[src/rtl/ushift_reg_if.sv]
// Control/data bundle for ushift_reg: the datapath side drives mode, data and serial fills,
// and the register returns its contents and burst status.
interface ushift_reg_if #(
    parameter int N = 16
);
    logic         en;
    logic [2:0]   mode;
    logic [N-1:0] d;
    logic         sin_l;
    logic         sin_r;
    logic [N-1:0] q;
    logic         sout;
    logic         busy;
    logic         done;

    modport master (
        output en, mode, d, sin_l, sin_r,
        input  q, sout, busy, done
    );

    modport slave (
        input  en, mode, d, sin_l, sin_r,
        output q, sout, busy, done
    );
endinterface

[src/rtl/ushift_reg.sv]
// Multi-mode N-bit register: hold/load/shift/rotate/clear, plus a self-timed burst that
// serialises a loaded word LSB-first on sout over N enabled cycles.
module ushift_reg #(
    parameter int N  = 16,
    parameter int CW = $clog2(N)
) (
    input  logic           clk,
    input  logic           rst,
    ushift_reg_if.slave    bus
);

    typedef enum logic [1:0] {
        IDLE  = 2'b00,
        BURST = 2'b01,
        DONE  = 2'b10
    } state_e;

    typedef enum logic [2:0] {
        MODE_HOLD  = 3'b000,
        MODE_LOAD  = 3'b001,
        MODE_SHL   = 3'b010,
        MODE_SHR   = 3'b011,
        MODE_ROL   = 3'b100,
        MODE_ROR   = 3'b101,
        MODE_CLR   = 3'b110,
        MODE_BURST = 3'b111
    } mode_e;

    localparam logic [CW-1:0] CNT_LAST = CW'(N - 1);

    state_e        state, state_nx;
    logic [N-1:0]  q_r, q_nx;
    logic [CW-1:0] cnt, cnt_nx;

    always_ff @(posedge clk) begin
        // NOTE: state registers use non-blocking assignments so every flop samples pre-edge values.
        if (rst) begin
            state <= IDLE;
            q_r   <= '0;
            cnt   <= '0;
        end else begin
            state <= state_nx;
            q_r   <= q_nx;
            cnt   <= cnt_nx;
        end
    end

    always_comb begin
        // NOTE: defaults first so every path assigns every output and no latch is inferred.
        state_nx = state;
        q_nx     = q_r;
        cnt_nx   = cnt;

        case (state)
            IDLE, DONE: begin
                // DONE lasts one cycle whatever en does; a new burst overrides this below.
                if (state == DONE) state_nx = IDLE;
                if (bus.en) begin
                    case (mode_e'(bus.mode))
                        MODE_HOLD:  q_nx = q_r;
                        MODE_LOAD:  q_nx = bus.d;
                        MODE_SHL:   q_nx = {q_r[N-2:0], bus.sin_r};
                        MODE_SHR:   q_nx = {bus.sin_l, q_r[N-1:1]};
                        MODE_ROL:   q_nx = {q_r[N-2:0], q_r[N-1]};
                        MODE_ROR:   q_nx = {q_r[0], q_r[N-1:1]};
                        MODE_CLR:   q_nx = '0;
                        MODE_BURST: begin
                            q_nx     = bus.d;
                            cnt_nx   = '0;
                            state_nx = BURST;
                        end
                    endcase
                end
            end

            BURST: begin
                if (bus.en) begin
                    q_nx = {bus.sin_l, q_r[N-1:1]};
                    if (cnt == CNT_LAST) state_nx = DONE;
                    else                 cnt_nx   = cnt + 1'b1;
                end
            end

            // Illegal encoding recovers to IDLE with q held.
            default: state_nx = IDLE;
        endcase
    end

    assign bus.q    = q_r;
    assign bus.sout = q_r[0];
    assign bus.busy = (state == BURST);
    assign bus.done = (state == DONE);

endmodule

[src/flat_wrapper.sv]
// flat-port wrapper written by rule: the top's interface ports become plain ports
module ushift_reg_flat 
#(
    parameter int N  = 16,
    parameter int CW = $clog2(N)
)
  (clk, rst, bus_en, bus_mode, bus_d, bus_sin_l, bus_sin_r, bus_q, bus_sout, bus_busy, bus_done);
  ushift_reg_if #(.N(N)) bus_i ();
  input  logic clk;
  input  logic rst;
  input wire logic [$bits(bus_i.en)-1:0] bus_en;
  input wire logic [$bits(bus_i.mode)-1:0] bus_mode;
  input wire logic [$bits(bus_i.d)-1:0] bus_d;
  input wire logic [$bits(bus_i.sin_l)-1:0] bus_sin_l;
  input wire logic [$bits(bus_i.sin_r)-1:0] bus_sin_r;
  output wire logic [$bits(bus_i.q)-1:0] bus_q;
  output wire logic [$bits(bus_i.sout)-1:0] bus_sout;
  output wire logic [$bits(bus_i.busy)-1:0] bus_busy;
  output wire logic [$bits(bus_i.done)-1:0] bus_done;
  assign bus_i.en = bus_en;
  assign bus_i.mode = bus_mode;
  assign bus_i.d = bus_d;
  assign bus_i.sin_l = bus_sin_l;
  assign bus_i.sin_r = bus_sin_r;
  assign bus_q = bus_i.q;
  assign bus_sout = bus_i.sout;
  assign bus_busy = bus_i.busy;
  assign bus_done = bus_i.done;
  ushift_reg #(.N(N), .CW(CW)) u_core (.clk(clk), .rst(rst), .bus(bus_i));
endmodule
[config.mk]
export PLATFORM = ihp-sg13g2
export DESIGN_NAME = ushift_reg_flat
export DESIGN_NICKNAME = d
export VERILOG_FILES = /design/src/rtl/ushift_reg_if.sv /design/src/rtl/ushift_reg.sv /design/src/flat_wrapper.sv
export SDC_FILE = /design/constraint.sdc
export NUM_CORES = 1
export LEC_CHECK = 0
export ABC_AREA = 1
export BUFFER_PORTS_ARGS = -buffer_cell sg13g2_buf_2
export CAP_MARGIN = 20
export CORE_UTILIZATION = 55
export CTS_CLUSTER_DIAMETER = 80
export CTS_CLUSTER_SIZE = 6
export DETAILED_ROUTE_END_ITERATION = 16
export GPL_TIMING_DRIVEN = 0
export PLACE_DENSITY = 0.89
export SYNTH_ARGS = -nofsm -noshare
export SYNTH_HDL_FRONTEND = slang
export SYNTH_SLANG_ARGS = --single-unit
[constraint.sdc]
create_clock -name clk -period 1.45 [get_ports clk]
set_input_delay 0.0725 -clock clk [delete_from_list [all_inputs] [get_ports clk]]
set_output_delay 0.0725 -clock clk [all_outputs]
set_load 0.05 [all_outputs]
==> metrics.md, run 1 <==
| Metric | Value |
|---|---|
| Status | completed |
| Total CTS buffers | 5 |
| Hold_buf cts | 0 |
| Clock-pin slew on the worst setup and hold paths | 0.04 ns |
| Synth warnings | 1 |
| Final Cell Area | 3530 um2 |
| Most frequent cells in the layout | nand2_1, buf_2, nor2_1, nand3_1, a21oi_1 |
| Buffers added on ports | 40 |
| Cell family with most CP delay | buffers and inverters |
| Io pins | 43 |
| Distinct cells, synth | 21 |
| Seq/Total Area, Yosys | 38.0% |
| Max clock buf depth | 2 |
| Simple-gate share of the synthesized area | 38.9% |
| Post-Syn Area | 2830 um2 |
| Placed cell area | 3440 um2 |
| WL Metal2 | 3450 um |
| Post-synthesis mux area share | 0% |
| Flops & latches, synth | 22 |
| Pins over their fanout limit | 0 |
| Initial antenna violation count | 0 |
| Largest family of logic cells by synthesized area | simple AND/OR/NAND/NOR gates |
| Slowest cell delay on critical path | 0.21 ns |
| Worst VDD drop | 4430 uV |
| DR WL/cell | 20.0 um |
| Syn Inst Count | 227 |
| Max Freq | 0.760 GHz |
| Vias | 1644 |
| Worst-margin pin slew | 0.237 ns |
| Number of hold violations in the final report | 0 |
| Max layer used | Metal4 |
| H-tree levels | 2 |
| Maximum number of pins on one net before global-route repair | 9 |
| Pleak | 0.0983 uW |
| Hold Path Class | in2reg |
| Worst Hold Endpoint | u_core.cnt[1]$_SDFFE_PP0P_ |
| Crit path buf inv count | 6 |
| Clock sinks | 22 |
| Critical path launch point type | flip-flop |
| Metal3 WL | 2490 um |
| N_diodes | 0 |
| Compound-cell area share of the yosys netlist | 13.2% |
| Max transition margin | 90.5% |
| Initial DRC count | 107 |
| RSZ-0062 raised after global routing | no |
| Tap cells | 0 |
| Layout area overhead | 24.4% |
| Post-CTS Setup Bufs | 0 |
| Routed WL | 6130 um |
| Max Slew Vio Count | 0 |
| Worst EP required | 1.53 ns |
| Via-to-Cell Ratio | 5.36 |
| Die H | 107 um |
| CTS tree | done |
| Placed cells | 300 |
| Total GRT Usage | 7.94% |
| Die ar. | 11400 um2 |
| Metal4 WL post-DR | 189 um |
| Post-route ant nets | 0 |
| Drt first pass iters | 4 |
| Starting Density | 58.2% |
| Setup TNS | 0 ns |
| Critical path arrival | 1.40 ns |
| Period Utilization, post-route | 90.8% |
| Power consumption | 1440 uW |
| Clock Tree Root | buf_4 |
| Min Tclk post-route | 1.32 ns |
| GP Congestion | 0.508 |
| WHS Path Cells | 2 |
| Final setup viols | 0 |
| Yosys top cell by area | dfrbpq_1 |
| Grt total ovfl | 0 |
| Xor and xnor area share after synthesis | 0% |
| Core footprint | 4870 um2 |
| Critical R2R Launch | u_core.state[0]$_SDFFE_PP0P_ |
| Non-Filler Instances | 307 |
| Vias in the first global route | 1589 |
| Hold_ws | 0.0380 ns |
| Residual DRC | 0 |
| Worst-path fanout max | 8 |
| Clock skew | 0.00163 ns |
| Share of layout cells above drive strength 1 | 24.4% |
| Synth area leaders | dfrbpq_1, nand2_1, nand3_1 |
| Leading cell type in the layout, fill and taps excluded | nand2_1 |
| Critical path class | reg2reg |
| First-pass GRT wire length | 9870 um |
| Fin nets | 331 |
| PD cells | 408 nW/um2 |
| Post-synth top area share | 38.0% |
| FF-to-FF End | u_core.bus.q[11]$_SDFFE_PP0P_ |
| Site Rows | 18 |
| Worst-path cell chain | inv_2 -> nor2_2 -> buf_2 -> inv_4 -> nand3_1 -> buf_8 -> buf_8 -> buf_1 -> nand2_1 -> nand2_1 -> nor2_1 -> nor2_2 |
| CP endpoint kind | flip-flop |
| Max Cap Violations | 0 |
| Reg2reg path depth | 12 |
| Die W | 107 um |
| Hold Crit Start | rst |
| Mean Syn Cell Area | 12.5 um2 |
| Hpwl dp | 4850 um |
| Reg2Reg Setup Slack | 0.13 ns |
| Worst-Skew Late Latency | 0.19 ns |
| Worst path slowest cell | dfrbpq_1 |
-- cell type report --
class | count | area (um2)
multi-input cells | 176 | 1480
clock inverters | 2 | 10.9
clock buffers | 5 | 72.6
tie cells | 22 | 160
plain buffers | 13 | 180
inverters | 15 | 92.5
flip-flops and latches | 22 | 1080
fillers | 264 | 1340
repair buffers | 52 | 455
-- worst max-delay path by stage --
stage	from	end	slack, ns	cells past startpoint
4_1_cts	u_core.state[0]$_SDFFE_PP0P_	bus_busy	0.05	6
3_5_place_dp	bus_mode[0]	u_core.bus.q[12]$_SDFFE_PP0P_	0.01	12
2_1_floorplan	u_core.state[0]$_SDFFE_PP0P_	u_core.bus.q[1]$_SDFFE_PP0P_	0.44	6
5_1_grt	u_core.state[0]$_SDFFE_PP0P_	bus_busy	0.02	6
6_report	u_core.state[0]$_SDFFE_PP0P_	u_core.bus.q[11]$_SDFFE_PP0P_	0.13	12
3_3_place_gp	u_core.state[0]$_SDFFE_PP0P_	u_core.bus.q[7]$_SDFFE_PP0P_	0.39	10
-- through the flow --
step                      utilization [%]  worst slack, ns
after global routing                 72.4           0.0156
after CTS                            72.3           0.0535
after global placement               68.8            0.386
after detailed placement             70.6           0.0116
after floorplan                         -            0.438
final                                72.4            0.133
-- flip-flops by register name, summed over array words and instances, names as in the netlist --
register      flops
u_core.bus.q     16
u_core.cnt        4
u_core.state      2
-- layer usage --
metal   vias up  track usage (%)
Metal1      890                -
Metal2      707             21.7
Metal5        -                0
Metal3       47             11.2
Metal4        0            0.171
-- synth_stat cells (all sizes together) --
master	instances
nand2	60
nor2	38
a21oi	25
nand3	24
dfrbpq	22
inv	15
o21ai	15
buf	13
nor2b	6
nor3	6
nand4	1
nor4	1
tiehi	1
-- where the power goes --
group	internal (uW)	switching, uW
combinational	106	179
sequential	861	23.8
clock	131	138
total	1100	341
-- timing repair --
item                                    CTS  global route
endpoints found under the setup margin    0            11
endpoints found under the hold margin     0             0
resized for setup                         0             3
-- cell families after synthesis --
| kind of cell | count (synthesis) |
|---|---|
| simple gates | 136 |
| other cells | 1 |
| compound gates | 40 |
| buf+inv | 28 |
| flops | 22 |
Power figures use the tool's default switching activity.
==> run 2: changes to the inputs <==
--- a/config.mk
+++ b/config.mk
@@ -13,6 +13,7 @@
 export CTS_CLUSTER_SIZE = 6
 export DETAILED_ROUTE_END_ITERATION = 16
 export GPL_TIMING_DRIVEN = 0
+export MAX_ROUTING_LAYER = Metal4
 export PLACE_DENSITY = 0.89
 export SYNTH_ARGS = -nofsm -noshare
 export SYNTH_HDL_FRONTEND = slang
==> run 2 against run 1 <==
Effect of this change:
- cell area is the same
- clock-buffer cell count stayed put
- fmax up 0.13%
- non-clock buffer count stayed put
- largest power group unchanged
==> metrics.md, run 2 (synthesized netlist as in run 1, its figures left out) <==
| Metric | Value |
|---|---|
| Worst-path fanout max | 8 (unchanged) |
| N_diodes | 0 (unchanged) |
| Layout area overhead | 24.4% (unchanged) |
| Total CTS buffers | 5 (unchanged) |
| Hold Path Class | in2reg |
| Die W | 107 um (unchanged) |
| Grt total ovfl | 0 (unchanged) |
| Hold_buf cts | 0 (unchanged) |
| Worst-margin pin slew | 0.237 ns (-0.000173 ns) |
| Maximum number of pins on one net before global-route repair | 9 (unchanged) |
| Core footprint | 4870 um2 (unchanged) |
| Number of hold violations in the final report | 0 (unchanged) |
| Max layer used | Metal4 |
| Critical path arrival | 1.39 ns (about the same) |
| Worst-Skew Late Latency | 0.19 ns (about the same) |
| Die ar. | 11400 um2 (unchanged) |
| Metal3 WL | 2510 um (+0.92%) |
| Vias in the first global route | 1594 (+0.31%) |
| Hpwl dp | 4850 um (unchanged) |
| Max clock buf depth | 2 (unchanged) |
| Worst EP required | 1.53 ns (about the same) |
| Leading cell type in the layout, fill and taps excluded | nand2_1 |
| CTS tree | done |
| Drt first pass iters | 4 (unchanged) |
| DR WL/cell | 19.9 um (-0.59%) |
| Clock-pin slew on the worst setup and hold paths | 0.04 ns (about the same) |
| Setup TNS | 0 ns (unchanged) |
| Clock sinks | 22 (unchanged) |
| RSZ-0062 raised after global routing | no |
| Pleak | 0.0983 uW (unchanged) |
| Critical path class | reg2reg |
| Residual DRC | 0 (unchanged) |
| Final Cell Area | 3530 um2 (unchanged) |
| Most frequent cells in the layout | nand2_1, buf_2, nor2_1, nand3_1, a21oi_1 |
| Max Freq | 0.761 GHz (+0.13%) |
| Pins over their fanout limit | 0 (unchanged) |
| Placed cell area | 3440 um2 (unchanged) |
| Register area | 1080 um2 (unchanged) |
| Post-route ant nets | 0 (unchanged) |
| Buffers added on ports | 40 (unchanged) |
| Metal4 WL post-DR | 272 um (+44%) |
| Max transition margin | 90.6% (about the same) |
| Period Utilization, post-route | 90.7% (-0.11 points) |
| Routed WL | 6100 um (-0.59%) |
| Initial antenna violation count | 0 (unchanged) |
| Max Slew Vio Count | 0 (unchanged) |
| Max reg flops | 16 (unchanged) |
| Tap cells | 0 (unchanged) |
| Setup crit start | u_core.state[0]$_SDFFE_PP0P_ |
| Site Rows | 18 (unchanged) |
| Io pins | 43 (unchanged) |
| GP Congestion | 0.631 (+24%) |
| Total GRT Usage | 11.0% (+3.1 points) |
| Multi-input gate area | 1480 um2 (unchanged) |
| Min Tclk post-route | 1.31 ns (-0.00165 ns) |
| Via-to-Cell Ratio | 5.31 (-0.91%) |
| Worst VDD drop | 4490 uV (+1.3%) |
| First-pass GRT wire length | 9890 um (+0.21%) |
| Critical R2R Launch | u_core.state[0]$_SDFFE_PP0P_ |
| Post-cts resize count | 0 (unchanged) |
| Clock Tree Root | buf_4 |
| CP endpoint kind | flip-flop |
| PD cells | 408 nW/um2 (about the same) |
| Fill count | 264 (unchanged) |
| Hold Crit Start | rst |
| Fin nets | 331 (unchanged) |
| Post-CTS Setup Bufs | 0 (unchanged) |
| Clock skew | 0.00254 ns (+0.000914 ns) |
| H-tree levels | 2 (unchanged) |
| Final setup viols | 0 (unchanged) |
| Starting Density | 58.2% (unchanged) |
| Share of layout cells above drive strength 1 | 24.4% (unchanged) |
| Initial DRC count | 96 (-10%) |
| WL Metal2 | 3310 um (-4.1%) |
| Critical path launch point type | flip-flop |
| Status | completed |
| Die H | 107 um (unchanged) |
| Vias | 1629 (-0.91%) |
| Max Cap Violations | 0 (unchanged) |
-- run 2: cell counts in the layout (fill, tap and decap cells not counted) --
No cell type changed its count.
-- run 2: worst paths after layout --
kind                                                       to  slack [ns]  depth (start not counted)
worst max-delay path            u_core.bus.q[11]$_SDFFE_PP0P_        0.14                         12
worst min-delay path               u_core.cnt[1]$_SDFFE_PP0P_        0.04                          2
worst max register to register  u_core.bus.q[11]$_SDFFE_PP0P_        0.14                         12
worst min register to register     u_core.cnt[3]$_SDFFE_PP0P_        0.29                          2
-- run 2: per-layer routing --
layer,vias to the layer above,track usage [%]
Metal1,891,-
Metal2,693,21.7
Metal3,45,11.2
Metal4,0,0.171
Metal5,-,-
-- run 2: cell type report --
cell class                      instances  share of cell area [%]
Buffer                                 13                    5.10
Clock buffer                            5                    2.06
Clock inverter                          2                   0.309
Inverter                               15                    2.62
Multi-Input combinational cell        176                    41.9
Sequential cell                        22                    30.6
Tie cell                               22                    4.53
Timing Repair Buffer                   52                    12.9
-- run 2: report_power, final --
part,internal (uW),switching (uW)
Clock,131,138
Sequential,861,23.6
Combinational,106,178
Total,1100,340
-- run 2: critical path: stages, from the launching register on --
cell      delay (ns)
dfrbpq_1        0.21
inv_2           0.06
nor2_2          0.05
buf_2           0.13
inv_4           0.05
nand3_1         0.12
buf_8           0.11
buf_8           0.07
buf_1           0.14
nand2_1         0.06
nand2_1         0.06
nor2_1          0.08
nor2_2          0.03
-- run 2: through the flow --
step           power (uW)  hold WS (ns)  cells  setup slack, ns  util (%)
2_1_floorplan        1090         0.125    248            0.438         -
3_3_place_gp         1160         0.243    288            0.386      68.8
3_5_place_dp         1180         0.245    300           0.0116      70.6
4_1_cts              1450        0.0334    307           0.0535      72.3
5_1_grt              1500        0.0315    307           0.0157      72.4
6_report             1440        0.0390    307            0.135      72.4
